File: src/rtl/cycle_meas_ctrl.sv
// Start/stop edge cycle counter with timeout, saturation and result handshake.
// Optional min/max/count statistics when CYCLE_MEAS_STATS_EN is defined.
module cycle_meas_ctrl #(
  parameter int COUNTER_SIZE    = 40,
  parameter int STAT_COUNT_SIZE = 16
) (
  input  logic                    clock_i,
  input  logic                    reset_i,
  input  logic                    arm_i,
  input  logic                    abort_i,
  input  logic                    start_i,
  input  logic                    stop_i,
  input  logic [COUNTER_SIZE-1:0] timeout_i,
  input  logic                    result_ack_i,
  output logic                    busy_o,
  output logic [COUNTER_SIZE-1:0] count_o,
  output logic [COUNTER_SIZE-1:0] result_o,
  output logic                    result_valid_o,
  output logic                    timeout_o,
  output logic                    overflow_o
`ifdef CYCLE_MEAS_STATS_EN
  ,
  output logic [COUNTER_SIZE-1:0]    min_o,
  output logic [COUNTER_SIZE-1:0]    max_o,
  output logic [STAT_COUNT_SIZE-1:0] meas_num_o
`endif
);

  typedef enum logic [1:0] {
    IDLE, ARMED, RUN, DONE
  } state_t;

  localparam logic [COUNTER_SIZE-1:0] CNT_MAX = '1;

  state_t state_q, state_d;
  logic [COUNTER_SIZE-1:0] count_q, count_d;
  logic [COUNTER_SIZE-1:0] result_q, result_d;
  logic tmo_q, tmo_d;
  logic ovf_q, ovf_d;
  logic start_prev_q, stop_prev_q;
  logic start_edge, stop_edge;
  logic stop_cap;

  assign start_edge = start_i & ~start_prev_q;
  assign stop_edge  = stop_i & ~stop_prev_q;

`ifdef CYCLE_MEAS_STATS_EN
  localparam logic [STAT_COUNT_SIZE-1:0] NUM_MAX = '1;
  logic [COUNTER_SIZE-1:0] min_q, min_d, max_q, max_d;
  logic [STAT_COUNT_SIZE-1:0] num_q, num_d;
`endif

  always_ff @(posedge clock_i) begin
    if (reset_i) begin
      state_q      <= IDLE;
      count_q      <= '0;
      result_q     <= '0;
      tmo_q        <= 1'b0;
      ovf_q        <= 1'b0;
      // History at 1 so a trigger already high is not seen as an edge
      start_prev_q <= 1'b1;
      stop_prev_q  <= 1'b1;
`ifdef CYCLE_MEAS_STATS_EN
      min_q        <= '1;
      max_q        <= '0;
      num_q        <= '0;
`endif
    end else begin
      state_q      <= state_d;
      count_q      <= count_d;
      result_q     <= result_d;
      tmo_q        <= tmo_d;
      ovf_q        <= ovf_d;
      start_prev_q <= start_i;
      stop_prev_q  <= stop_i;
`ifdef CYCLE_MEAS_STATS_EN
      min_q        <= min_d;
      max_q        <= max_d;
      num_q        <= num_d;
`endif
    end
  end

  always_comb begin
    state_d  = state_q;
    count_d  = count_q;
    result_d = result_q;
    tmo_d    = tmo_q;
    ovf_d    = ovf_q;
    stop_cap = 1'b0;
    unique case (state_q)
      IDLE: begin
        if (arm_i) begin
          state_d = ARMED;
          count_d = '0;
          ovf_d   = 1'b0;
        end
      end
      ARMED: begin
        if (abort_i) begin
          state_d = IDLE;
          count_d = '0;
        end else if (start_edge) begin
          state_d = RUN;
          count_d = COUNTER_SIZE'(1);
        end
      end
      RUN: begin
        if (abort_i) begin
          state_d = IDLE;
          count_d = '0;
        end else if (stop_edge) begin
          state_d  = DONE;
          result_d = count_q;
          tmo_d    = 1'b0;
          stop_cap = 1'b1;
        end else if (timeout_i != '0 && count_q == timeout_i) begin
          state_d  = DONE;
          result_d = count_q;
          tmo_d    = 1'b1;
        end else if (count_q != CNT_MAX) begin
          count_d = count_q + 1'b1;
          if (count_q == CNT_MAX - 1'b1) ovf_d = 1'b1;
        end
      end
      DONE: begin
        if (result_ack_i) begin
          if (arm_i) begin
            state_d = ARMED;
            count_d = '0;
            ovf_d   = 1'b0;
          end else begin
            state_d = IDLE;
          end
        end
      end
      default: state_d = IDLE;
    endcase
  end

`ifdef CYCLE_MEAS_STATS_EN
  always_comb begin
    min_d = min_q;
    max_d = max_q;
    num_d = num_q;
    if (stop_cap && !ovf_q) begin
      if (count_q < min_q) min_d = count_q;
      if (count_q > max_q) max_d = count_q;
      if (num_q != NUM_MAX) num_d = num_q + 1'b1;
    end
  end

  assign min_o      = min_q;
  assign max_o      = max_q;
  assign meas_num_o = num_q;
`endif

  always_comb begin
    busy_o         = (state_q == ARMED) || (state_q == RUN);
    result_valid_o = (state_q == DONE);
    count_o        = count_q;
    result_o       = result_q;
    timeout_o      = tmo_q;
    overflow_o     = ovf_q;
  end

endmodule

File: config.mk
export PLATFORM = ihp-sg13g2
export DESIGN_NAME = cycle_meas_ctrl
export DESIGN_NICKNAME = d
export VERILOG_FILES = /design/src/rtl/cycle_meas_ctrl.sv
export SDC_FILE = /design/constraint.sdc
export NUM_CORES = 1
export LEC_CHECK = 0
export ABC_AREA = 1
export ABC_CLOCK_PERIOD_IN_PS = 3900
export BUFFER_PORTS_ARGS = -buffer_cell sg13g2_buf_1
export CAP_MARGIN = 20
export CORE_MARGIN = 30
export CORE_UTILIZATION = 55
export CTS_CLUSTER_DIAMETER = 30
export DETAILED_ROUTE_END_ITERATION = 12
export PLACE_DENSITY_LB_ADDON = 0.05
export SLEW_MARGIN = 15
export SYNTH_ARGS = -nofsm -noshare
export SYNTH_HDL_FRONTEND = slang
export SYNTH_SLANG_ARGS = --single-unit
File: constraint.sdc
create_clock -name clock_i -period 3.9 [get_ports clock_i]
set_clock_uncertainty 0.2 [all_clocks]
set_input_delay 0.39 -clock clock_i [delete_from_list [all_inputs] [get_ports clock_i]]
set_output_delay 0.39 -clock clock_i [all_outputs]
set_load 0.005 [all_outputs]
### Yosys cells after proc, flatten, opt, wreduce, memory -nomap -nowiden

Cells that the tools add are included.

* flip-flop bits (word level): 86
* latch bits: 0
* bits in writable memories: 0
* bits in read-only memories: 0
* output and inout bits: 84
* word-level logic and storage cells: 71
* memories kept: 0

* $add $sub $neg: 1
* multiply operators: 0
* divide/modulo/power cells: 0
* $lt $le $gt $ge: 0
* equal/unequal tests: 18
* shifts and indexed selects: 0
* mux-type cells: 30
* bitwise logic cells: 5
* reduce and logical (&&, ||, !) cells: 10

Operator list (count)
* 40-bit 2-to-1 mux: 10
* 40-bit one-hot mux with 4 select lines: 1
* 40-bit by 1-bit adder with 40-bit output (second input constant): 1
* 40-bit == test: 1
* 40-bit == test (second input constant): 1
* 40-bit inequality test (second input constant): 1
* 40-bit nonzero test: 1
* 2-bit 2-to-1 mux: 7
* 2-bit inequality test (second input constant): 7
* 3-bit inequality test (second input constant): 4
* 1-bit 2-to-1 mux: 10
* 2-bit one-hot mux with 4 select lines: 1
* 7-bit AND reduction: 1
* 5-bit AND reduction: 1
* 2-bit == test (second input constant): 2
* 4-bit inequality test (second input constant): 1
* 4-bit AND reduction: 1
* 1-bit NOT: 3
* 1-bit one-hot mux with 3 select lines: 1
* 3-bit AND reduction: 1
* 3-bit nonzero test: 1
* 1-bit bitwise AND: 2
* 2-bit by 1-bit == test with 1-bit output (second input constant): 1
* 2-bit zero test: 1
* other kinds (3): 3

### Longest topological paths before layout

Gate-level depths: netlist of the first run.

* depth after elaboration: 7
* mapped depth: 18

### Worst setup path before layout of the first run

No wires, ideal clock.

* kind: register to register
* from: reg count_q[1], in the netlist count_o[1]
* to: reg count_q[15], in the netlist count_o[15]
* library setup time: 121 ps
* arrival time: 1478 ps
* required time: 3579 ps
* path slack: 2101 ps
* cell stages (with the launch flop): 15
* path buffers: 2
* clock period less this slack: 1799 ps
* path through: dfrbpq_1 > nand2_2 > nor2_2 > nand2_2 > nor2_2 > nand3_1 > nor2_2 > nand2_2 > o21ai_1 > nand2b_2 > buf_8 > buf_8 > nor2_1 > nor2_1 > nor3_2

* cells in the longest elaborated chain, start to end: 6

Ends and longest elaborated chain
* start: declaration: RTL line 36 `logic [COUNTER_SIZE-1:0] count_q, count_d;`
* start signal: assignment: RTL line 70 `count_q <= count_d;`
* 40-bit by 1-bit adder with 40-bit output: RTL line 122 `count_d = count_q + 1'b1;`
* 40-bit 2-to-1 mux: RTL line 121 `end else if (count_q != CNT_MAX) begin`
* 40-bit 2-to-1 mux: RTL line 117 `end else if (timeout_i != '0 && count_q == timeout_i) begin`
* 40-bit 2-to-1 mux: RTL line 112 `end else if (stop_edge) begin`
* 40-bit 2-to-1 mux: RTL line 109 `if (abort_i) begin`
* 40-bit one-hot mux with 4 select lines: RTL line 91 `unique case (state_q)`

Parallel ways exist; a longest one is shown, timed or not. The select of a mux whose other input is x is not followed.
A chain may end at the register's enable or synchronous reset.

### Worst setup path after layout of the first run

* from: reg count_q[6], in the netlist count_o[6]
* to: reg result_q[19], in the netlist result_o[19]

* cells in the longest elaborated chain, start to end: 4

Ends and longest elaborated chain
* 40-bit == test: RTL line 117
* 1-bit logical AND: RTL line 117
* 2-bit nonzero test (no line)
* 3-bit AND reduction (no line)
* end signal: assignment: RTL line 71 `result_q <= result_d;`
* end: declaration: RTL line 37 `logic [COUNTER_SIZE-1:0] result_q, result_d;`

Every way passes these cells.

==> results of run 1 <==
## per-stage QoR
step	hold slack, ns	setup slack (ns)	area, um^2
2_1_floorplan	0.0693	2.10	9670
3_3_place_gp	0.0732	1.28	10500
3_5_place_dp	0.0782	1.18	10500
4_1_cts	0.0196	1.30	10900
5_1_grt	0.0180	1.03	10900
6_report	0.0236	1.29	10900
## power groups by stage
| stage | Combinational (mW) | Sequential [mW] | Clock [mW] |
|---|---|---|---|
| floorplan | 0.278 | 1.28 | 0 |
| global placement | 0.329 | 1.29 | 0 |
| detailed placement | 0.338 | 1.29 | 0 |
| CTS | 0.339 | 1.28 | 0.570 |
| global route | 0.384 | 1.28 | 0.603 |
| finish | 0.347 | 1.28 | 0.565 |
## cells by family (layout without fill, tap and decap cells)
family | count (synthesis) | after routing | synth area share [%]
AND/OR/NAND/NOR | 261 | 261 | 24.6
AO/OA/AOI/OAI | 148 | 148 | 15.0
buffers and inverters | 116 | 275 | 9.14
flip-flops | 86 | 86 | 46.6
XOR/XNOR | 29 | 29 | 4.65
other | 1 | 86 | 0.0802
## layout make-up
cell class / count / area, um^2 / share of cell area, %
Clock buffer: 17 / 392 / 3.58
Clock inverter: 10 / 54.4 / 0.498
Inverter: 88 / 492 / 4.49
Multi-Input combinational cell: 438 / 4000 / 36.6
Sequential cell: 86 / 4210 / 38.5
Tie cell: 86 / 624 / 5.71
Timing Repair Buffer: 160 / 1160 / 10.6
## final timing paths
check / start / to / slack (ns) / depth (start not counted)
worst max-delay path: count_o[6]$_SDFFE_PP0P_ / result_o[19]$_SDFFE_PP0P_ / 1.29 / 17
worst min-delay path: start_i / start_prev_q$_SDFF_PP1_ / 0.02 / 3
worst min register to register: result_o[14]$_SDFFE_PP0P_ / result_o[14]$_SDFFE_PP0P_ / 0.08 / 2
worst max register to register: count_o[6]$_SDFFE_PP0P_ / result_o[19]$_SDFFE_PP0P_ / 1.29 / 17
## flip-flops by register name (all words and copies together) (netlist names)
register	cells
state_q	2
result_o	40
count_o	40
start_prev_q	1
timeout_o	1
stop_prev_q	1
overflow_o	1
## tightest hold or removal path: cells and delay by family
family / cells / cell delay (ns)
buf+inv: 2 / 0.09
simple gates: 1 / 0.04
## per-layer routing
metal	routed length (um)	share of wire (%)	GRT usage [%]
Metal5	20	0.083	0
Metal4	1030	4.2	0.247
Metal3	11000	45	14.7
Metal2	12200	50	21.9
## placed cells by master (no fill, tap or decap), drive strengths merged
master    n
buf     177
inv      98
nor2     95
dfrbpq   86
tiehi    86
a21oi    76
nand2    71
o21ai    66
nor3     31
nand3    26
xor2     26
nand4    13
nand2b    8
nand3b    6
a22oi     6
nor4      5
nor2b     4
xnor2     3
and2      1
and3      1
==> qor.yml, run 1 <==
postCtsSetupBuffers: 0
worstPathCellList: "inv_1 > nand2_1 > o21ai_1 > nor2_1 > nand2_1 > nor2_1 > nand2_1 > nor2b_1 > nand2_1 > nand2_1 > nand2_1 > inv_1 > buf_1 > buf_1 > buf_1 > o21ai_1 > a21oi_1"
clock-sinks: 86
grt.overflow.total: 0
pwr-share-comb_pct: 15.8
rows: 33
critPathMaxFanout: 8
nets: 924
drv_fanout: 1
die-area_mm2: 0.0354
worst_pin_slew_ns: 0.350
yosysWarnings: 1
diodes: 0
ys_ff_latch: 86
cp.buffers_inverters: 5
fillers: 866
synth_cell_types: 28
start_kind: "flip-flop"
fin_tns_setup_ns: 0
synthCells: 641
power.share.clock_pct: 25.8
route.detailed.drc: 0
syn_area_mm2: 0.00905
gp_congestion: 0.573
ys.flop_type: "dfrbpq_1"
drt_pre_antenna_iters: 5
status: "finished with violations"
fin_crit_sh_pct: 67.0
fmax_ghz: 0.382
die_height_um: 188
vias: 4988
dr.first_iter.drc_count: 265
grt_max_degree: 17
pin_count: 131
core_mm2: 0.0159
via_per_inst: 5.64
dieWidth_um: 188
num_tap_cells: 0
p_sw_share_pct: 23.9
h-tree-depth: 4
post-route-util_pct: 68.7
clk_pin_slew_worst_paths_ns: 0.04
synth_top_area_share_pct: 46.6
p_total_mw: 2.19
critPathCaptureType: "flip-flop"
slowest_stage: "dfrbpq_1"
synth_common_cells: "inv_1, nor2_1, dfrbpq_1"
wl_per_cell_um: 27.3
cts_tree: "done"
cts-resized-gates: 0
cts-root-buf: "buf_4"
hold_viol: 0
seqPwrFrac_pct: 58.3
violations: "max-fanout violations"
yosysTopAreaCell: "dfrbpq_1"
grt_pass1_vias: 5012
critPathTopFamily: "buffers and inverters"
p_sw_mw: 0.524
post-dp-hpwl_mm: 20.3
clk_latency_ns: 0.34
antenna_found_initial: 0
cp_slowest_stage_delay_ns: 0.27
grt_usage_pct: 9.01
grt_pass1_wl_mm: 36.0
cts_hold_buffers: 0
leakagePower_nw: 344
period_needed_ns: 2.61
max-vdd-ir-drop_mv: 3.97
port_buffers: 130
worstSetupPathType: "reg -> reg"
min_path_type: "in -> reg"
maxSlewHeadroom_pct: 86.0
ant_nets: 0
wl_mm: 24.2
placed_cells: 858
cts-buffers-inserted: 17
cp.arrival_ns: 2.63
cts_buffer_depth: 2
yosysSeqAreaShare_pct: 46.6
intPower_mw: 1.66
rsz0062_at_grt: "false"
netlist_top_cells_area: "dfrbpq_1, a21oi_1, nor2_1"
cap_viol_max_count: 0
cp_common_cell: "nand2_1"
slew_viol_final: 0
cp.required_ns: 3.91
avgSynthCellArea_um2: 14.1
final-setup-viol-count: 0
powerDensity_mw_per_mm2: 200
layout.cells.non_filler: 885
start_util_pct: 56.8
layout-drive-gt1-share_pct: 4.41
syn2layout_area_growth_pct: 20.9
Power figures use the tool's default switching activity.
==> run 2, diff against run 1 <==
--- a/config.mk
+++ b/config.mk
@@ -6,7 +6,7 @@
 export NUM_CORES = 1
 export LEC_CHECK = 0
 export ABC_AREA = 1
-export ABC_CLOCK_PERIOD_IN_PS = 3900
+export ABC_CLOCK_PERIOD_IN_PS = 2600
 export BUFFER_PORTS_ARGS = -buffer_cell sg13g2_buf_1
 export CAP_MARGIN = 20
 export CORE_MARGIN = 30
==> constraint.sdc (replaced) <==
create_clock -name clock_i -period 2.6 [get_ports clock_i]
set_clock_uncertainty 0.2 [all_clocks]
set_input_delay 0.26 -clock clock_i [delete_from_list [all_inputs] [get_ports clock_i]]
set_output_delay 0.26 -clock clock_i [all_outputs]
set_load 0.005 [all_outputs]
==> run 2 against run 1 <==
The flow still finishes with violations (max-fanout violations). Core utilization is 0.98 points higher. Critical path depth fell by 2. Global-route usage rose by 0.31 points. Register-to-register slack worse by 0.94 ns. Critical path type unchanged.
==> qor.yml, run 2 (synthesized netlist as in run 1, its figures left out) <==
cts-resized-gates: 0  # unchanged
rrSetupSlack_ns: 0.34  # -0.94 ns
dieWidth_um: 188  # unchanged
worstPathCellList: "buf_1 > xor2_1 > nor2_1 > nand2_1 > nor2_1 > nand2_1 > nor2_1 > nand2_1 > nand2_1 > nand2_1 > inv_1 > buf_1 > buf_1 > buf_1 > a21oi_1"
core_mm2: 0.0159  # unchanged
fmax_ghz: 0.443  # +16%
pin_count: 131  # unchanged
grt_pass1_vias: 5115  # +2.1%
post-dp-hpwl_mm: 21.1  # +4.3%
drv_fanout: 1  # unchanged
cts_tree: "done"
final_area_mm2: 0.0111  # +1.4%
clk_pin_slew_worst_paths_ns: 0.04  # about the same
grt_pass1_wl_mm: 37.2  # +3.2%
cts_hold_buffers: 3  # +3
antenna_found_initial: 0  # unchanged
finalWorstSetupSlack_ns: 0.345  # -0.941 ns
clk_latency_ns: 0.34  # about the same
fin_tns_setup_ns: 0  # unchanged
fin_crit_sh_pct: 86.7  # +20 points
maxSlewHeadroom_pct: 83.4  # -2.6 points
port_buffers: 130  # unchanged
placed_area_mm2: 0.0106  # +1.0%
clock-sinks: 86  # unchanged
critPathTopFamily: "buffers and inverters"
cp_common_cell: "nand2_1"
start_kind: "flip-flop"
worst_pin_slew_ns: 0.416  # +0.0664 ns
grt_max_degree: 17  # unchanged
ant_nets: 0  # unchanged
crit_cells: 15  # -2
postCtsSetupBuffers: 0  # unchanged
start_util_pct: 56.8  # unchanged
gp_congestion: 0.565  # -1.3%
min_to: "state_q[1]$_SDFFE_PP0P_"
cp.required_ns: 2.61  # -1.30 ns
pre_cts_slack_ns: 0.317  # -0.867 ns
layout_commonest_cell: "buf_1"
slowest_stage: "dfrbpq_1"
status: "finished with violations"
grt.overflow.total: 0  # unchanged
rr_worst_depth: 15  # -2
drt_pre_antenna_iters: 4  # -1
startpoint: "count_o[0]$_SDFFE_PP0P_"
via_per_inst: 5.62  # -0.30%
die_height_um: 188  # unchanged
wl_per_cell_um: 27.7  # +1.3%
grt_usage_pct: 9.32  # +0.31 points
r2r_start: "count_o[0]$_SDFFE_PP0P_"
cp.buffers_inverters: 5  # unchanged
die-area_mm2: 0.0354  # unchanged
period_needed_ns: 2.26  # -0.359 ns
final-setup-viol-count: 0  # unchanged
worstSetupPathType: "reg -> reg"
diodes: 0  # unchanged
critPathCaptureType: "flip-flop"
dr.first_iter.drc_count: 268  # +1.1%
mostFrequentLayoutCells: "buf_1, inv_1, nor2_1"
cap_viol_max_count: 0  # unchanged
hp-start: "abort_i"
nets: 940  # +1.7%
critPathMaxFanout: 8  # unchanged
hold_viol: 0  # unchanged
min_path_cells: 4  # +1
syn2layout_area_growth_pct: 22.6
powerDensity_mw_per_mm2: 299  # +49%
cts-buffers-inserted: 17  # unchanged
violations: "max-fanout violations"
wl_mm: 24.9  # +3.1%
min_path_type: "in -> reg"
num_tap_cells: 0  # unchanged
p_total_mw: 3.31  # +51%
cp_slowest_stage_delay_ns: 0.23  # -0.04 ns
cp.arrival_ns: 2.27  # -0.36 ns
rows: 33  # unchanged
cts-root-buf: "buf_4"
layout-drive-gt1-share_pct: 5.11  # +0.70 points
cts_buffer_depth: 2  # unchanged
h-tree-depth: 4  # unchanged
leakagePower_nw: 339  # -1.5%
r2r_end: "result_o[19]$_SDFFE_PP0P_"
max-vdd-ir-drop_mv: 4.29  # +8.0%
rsz0062_at_grt: "false"
slew_viol_final: 0  # unchanged
route.detailed.drc: 0  # unchanged
vias: 5063  # +1.5%
==> run 2: tightest hold or removal path, delay by kind of cell <==
kind / cells / cell delay (ns)
simple gates: 1 / 0.04
compound gates: 1 / 0.08
buf+inv: 2 / 0.16
==> run 2: cell type report <==
type	instances	area, um^2
tie cells	86	624
clock buffers	17	392
clock inverters	10	54.4
multi-input cells	438	4000
flip-flops and latches	86	4210
inverters	88	492
fillers	837	4830
repair buffers	176	1320
==> run 2: per-stage QoR <==
stage,utilization [%],hold slack [ns],std cells
after floorplan,-,0.0693,726
after global placement,66.6,0.0724,871
after detailed placement,66.6,0.0771,871
after CTS,69.7,0.0144,901
after global routing,69.7,0.0280,901
final,69.7,0.0353,901
==> run 2: metal layers <==
layer / global-route usage, % / wire (um) / vias up
Metal1: - / - / 2594
Metal2: 22.5 / 12400 / 2277
Metal3: 15.1 / 11200 / 188
Metal4: 0.444 / 1340 / 4
Metal5: 0 / 52 / -
==> run 2: worst max-delay path by stage <==
| stage | endpoint |
|---|---|
| after global routing | result_o[19]$_SDFFE_PP0P_ |
| final | result_o[19]$_SDFFE_PP0P_ |
| after CTS | result_o[19]$_SDFFE_PP0P_ |
| after floorplan | count_o[15]$_SDFFE_PP0P_ |
| after detailed placement | result_o[36]$_SDFFE_PP0P_ |
| after global placement | result_o[2]$_SDFFE_PP0P_ |
==> run 2: power breakdown <==
part | switching, mW | internal, mW
registers | 0.0394 | 1.87
logic | 0.383 | 0.178
clock network | 0.369 | 0.476
total | 0.791 | 2.52
==> run 3, diff against run 2 <==
--- a/config.mk
+++ b/config.mk
@@ -7,14 +7,15 @@
 export LEC_CHECK = 0
 export ABC_AREA = 1
 export ABC_CLOCK_PERIOD_IN_PS = 2600
-export BUFFER_PORTS_ARGS = -buffer_cell sg13g2_buf_1
+export BUFFER_PORTS_ARGS = -buffer_cell sg13g2_buf_4
 export CAP_MARGIN = 20
 export CORE_MARGIN = 30
 export CORE_UTILIZATION = 55
 export CTS_CLUSTER_DIAMETER = 30
+export CTS_CLUSTER_SIZE = 8
 export DETAILED_ROUTE_END_ITERATION = 12
 export PLACE_DENSITY_LB_ADDON = 0.05
-export SLEW_MARGIN = 15
+export SLEW_MARGIN = 20
 export SYNTH_ARGS = -nofsm -noshare
 export SYNTH_HDL_FRONTEND = slang
 export SYNTH_SLANG_ARGS = --single-unit
==> run 3 against run 2 <==
The flow still finishes with violations (max-fanout violations). Global-route usage increased by 0.060 points. Sequential share of layout area decreased by 2.9 points. Die area unchanged. Wire length increased by 0.92%. Largest cell class unchanged. Critical path depth decreased by 2. Total power increased by 1.4%. Largest power group unchanged. Fmax decreased by 6.3%. Worst hold slack improved by 0.027 ns. Combinational power increased by 7.5%.
==> qor.yml, run 3 (synthesized netlist as in run 1, its figures left out) <==
clk_latency_ns: 0.34  # about the same
post-route-util_pct: 75.5  # +5.9 points
period_needed_ns: 2.41  # +0.151 ns
slowest_stage: "dfrbpq_1"
ant_nets: 0  # unchanged
pre_cts_slack_ns: 0.277  # -0.0404 ns
final-setup-viol-count: 0  # unchanged
port_buffers: 130  # unchanged
grt_util_metal3_pct: 15.0  # -0.13 points
grt_max_degree: 17  # unchanged
die-area_mm2: 0.0354  # unchanged
r2r_end: "count_o[20]$_SDFFE_PP0P_"
num_tap_cells: 0  # unchanged
wl_per_cell_um: 28.1  # +1.4%
grt_pass1_wl_mm: 37.4  # +0.51%
cap_viol_max_count: 0  # unchanged
r2r_start: "count_o[1]$_SDFFE_PP0P_"
final_area_mm2: 0.0120  # +8.4%
cp.arrival_ns: 2.43  # +0.16 ns
power.share.clock_pct: 25.0  # -0.5 points
grt_pass1_vias: 5090  # -0.49%
nets: 936  # -0.43%
grt.metal2_usage_pct: 23.1  # +0.57 points
route.detailed.drc: 0  # unchanged
fin_tns_setup_ns: 0  # unchanged
cp.buffers_inverters: 2  # -3
dieWidth_um: 188  # unchanged
max-vdd-ir-drop_mv: 5.30  # +24%
drv_fanout: 1  # unchanged
vias: 5116  # +1.0%
gp_congestion: 0.567  # +0.25%
critPathMaxFanout: 8  # unchanged
p_sw_mw: 0.799  # +0.98%
cts_buffer_depth: 2  # unchanged
worstSetupPathType: "reg -> reg"
holdWs_ns: 0.0623  # +0.0270 ns
powerDensity_mw_per_mm2: 279  # -6.5%
rrSetupSlack_ns: 0.19  # -0.15 ns
layout-drive-gt1-share_pct: 19.4  # +14 points
syn2layout_area_growth_pct: 32.9
rows: 33  # unchanged
critPathCaptureType: "flip-flop"
cts-root-buf: "buf_4"
dr.first_iter.drc_count: 252  # -6.0%
pwr-share-comb_pct: 18.0  # +1.1 points
critPathTopFamily: "simple AND/OR/NAND/NOR gates"
layout_commonest_cell: "buf_4"
crit_cells: 13  # -2
slew_viol_final: 0  # unchanged
cts-resized-gates: 0  # unchanged
antenna_found_initial: 0  # unchanged
mostFrequentLayoutCells: "buf_4, inv_1, nor2_1"
start_kind: "flip-flop"
p_sw_share_pct: 23.8  # -0.10 points
p_total_mw: 3.36  # +1.4%
min_path_type: "in -> reg"
rr_worst_depth: 13  # -2
seqPwrFrac_pct: 57.0  # -0.6 points
h-tree-depth: 4  # unchanged
use_metal4_pct: 0.320  # -0.12 points
cp_slowest_stage_delay_ns: 0.30  # +0.07 ns
pin_count: 131  # unchanged
gr-max-usage-layer: "Metal2"
grt_usage_pct: 9.38  # +0.060 points
die_height_um: 188  # unchanged
drt_pre_antenna_iters: 4  # unchanged
diodes: 0  # unchanged
layout.cells.non_filler: 897  # -0.44%
hold_viol: 0  # unchanged
cp.required_ns: 2.62  # about the same
finalWorstSetupSlack_ns: 0.193  # -0.151 ns
clk_pin_slew_worst_paths_ns: 0.04  # about the same
rsz0062_at_grt: "false"
startpoint: "count_o[1]$_SDFFE_PP0P_"
cts_tree: "done"
core_mm2: 0.0159  # unchanged
fmax_ghz: 0.415  # -6.3%
fin_crit_sh_pct: 92.6  # +5.8 points
cts-buffers-inserted: 17  # unchanged
intPower_mw: 2.56  # +1.6%
leakagePower_nw: 314  # -7.2%
maxSlewHeadroom_pct: 87.6  # +4.2 points
violations: "max-fanout violations"
worst_pin_slew_ns: 0.310  # -0.106 ns
via_per_inst: 5.70  # +1.5%
status: "finished with violations"
placed_area_mm2: 0.0115  # +8.7%
grt.overflow.total: 0  # unchanged
placed_cells: 866  # -0.57%
clock-sinks: 86  # unchanged
wl_mm: 25.2  # +0.92%
crit_path_end: "count_o[20]$_SDFFE_PP0P_"
worstPathCellList: "nand2_2 > nor2_2 > nand2_2 > nor2_2 > nand3_1 > nor2_2 > nand2_2 > o21ai_1 > a21oi_1 > buf_1 > buf_1 > a21oi_1 > nor3_2"
start_util_pct: 56.8  # unchanged
post-dp-hpwl_mm: 21.3  # +0.92%
==> run 3: worst min path at each step <==
stage	startpoint	endpoint	slack [ns]	cells after the start
final	arm_i	state_q[0]$_SDFFE_PP0P_	0.06	5
after global routing	arm_i	state_q[0]$_SDFFE_PP0P_	0.06	5
after CTS	arm_i	state_q[0]$_SDFFE_PP0P_	0.05	5
after detailed placement	result_o[36]$_SDFFE_PP0P_	result_o[36]$_SDFFE_PP0P_	0.08	2
after global placement	result_o[5]$_SDFFE_PP0P_	result_o[5]$_SDFFE_PP0P_	0.08	2
after floorplan	overflow_o$_SDFFE_PP0P_	overflow_o$_SDFFE_PP0P_	0.07	2
==> run 3: per-layer routing <==
layer	wire length [um]	part of all wire (%)	up-vias
Metal1	-	-	2591
Metal2	12500	50	2314
Metal3	11300	45	200
Metal4	1350	5.4	11
Metal5	70	0.28	-
==> run 3: worst min-delay path, cell delays in order <==
cell and delay, ns:
buf_4 0.06, a21oi_1 0.08, nand2_1 0.05, a21oi_1 0.08
nor2_1 0.04
==> run 3: power by group through the flow <==
stage / Sequential, mW / Clock, mW / Combinational, mW
floorplan: 1.92 / 0 / 0.416
global placement: 1.93 / 0 / 0.559
detailed placement: 1.94 / 0 / 0.583
CTS: 1.92 / 0.852 / 0.591
global route: 1.92 / 0.902 / 0.657
finish: 1.92 / 0.842 / 0.604
==> run 3: layout make-up <==
| class | instances | area, um^2 |
|---|---|---|
| Multi-Input combinational cell | 438 | 4000 |
| Tie cell | 86 | 624 |
| Clock inverter | 10 | 54.4 |
| Fill cell | 754 | 3900 |
| Clock buffer | 17 | 392 |
| Timing Repair Buffer | 172 | 2250 |
| Inverter | 88 | 492 |
| Sequential cell | 86 | 4210 |
==> run 3: timing repair <==
item / in CTS / in global routing
setup endpoints to repair: 0 / 0
hold buffers: 4 / 0
hold endpoints to repair: 5 / 0
setup buffers: 0 / 0
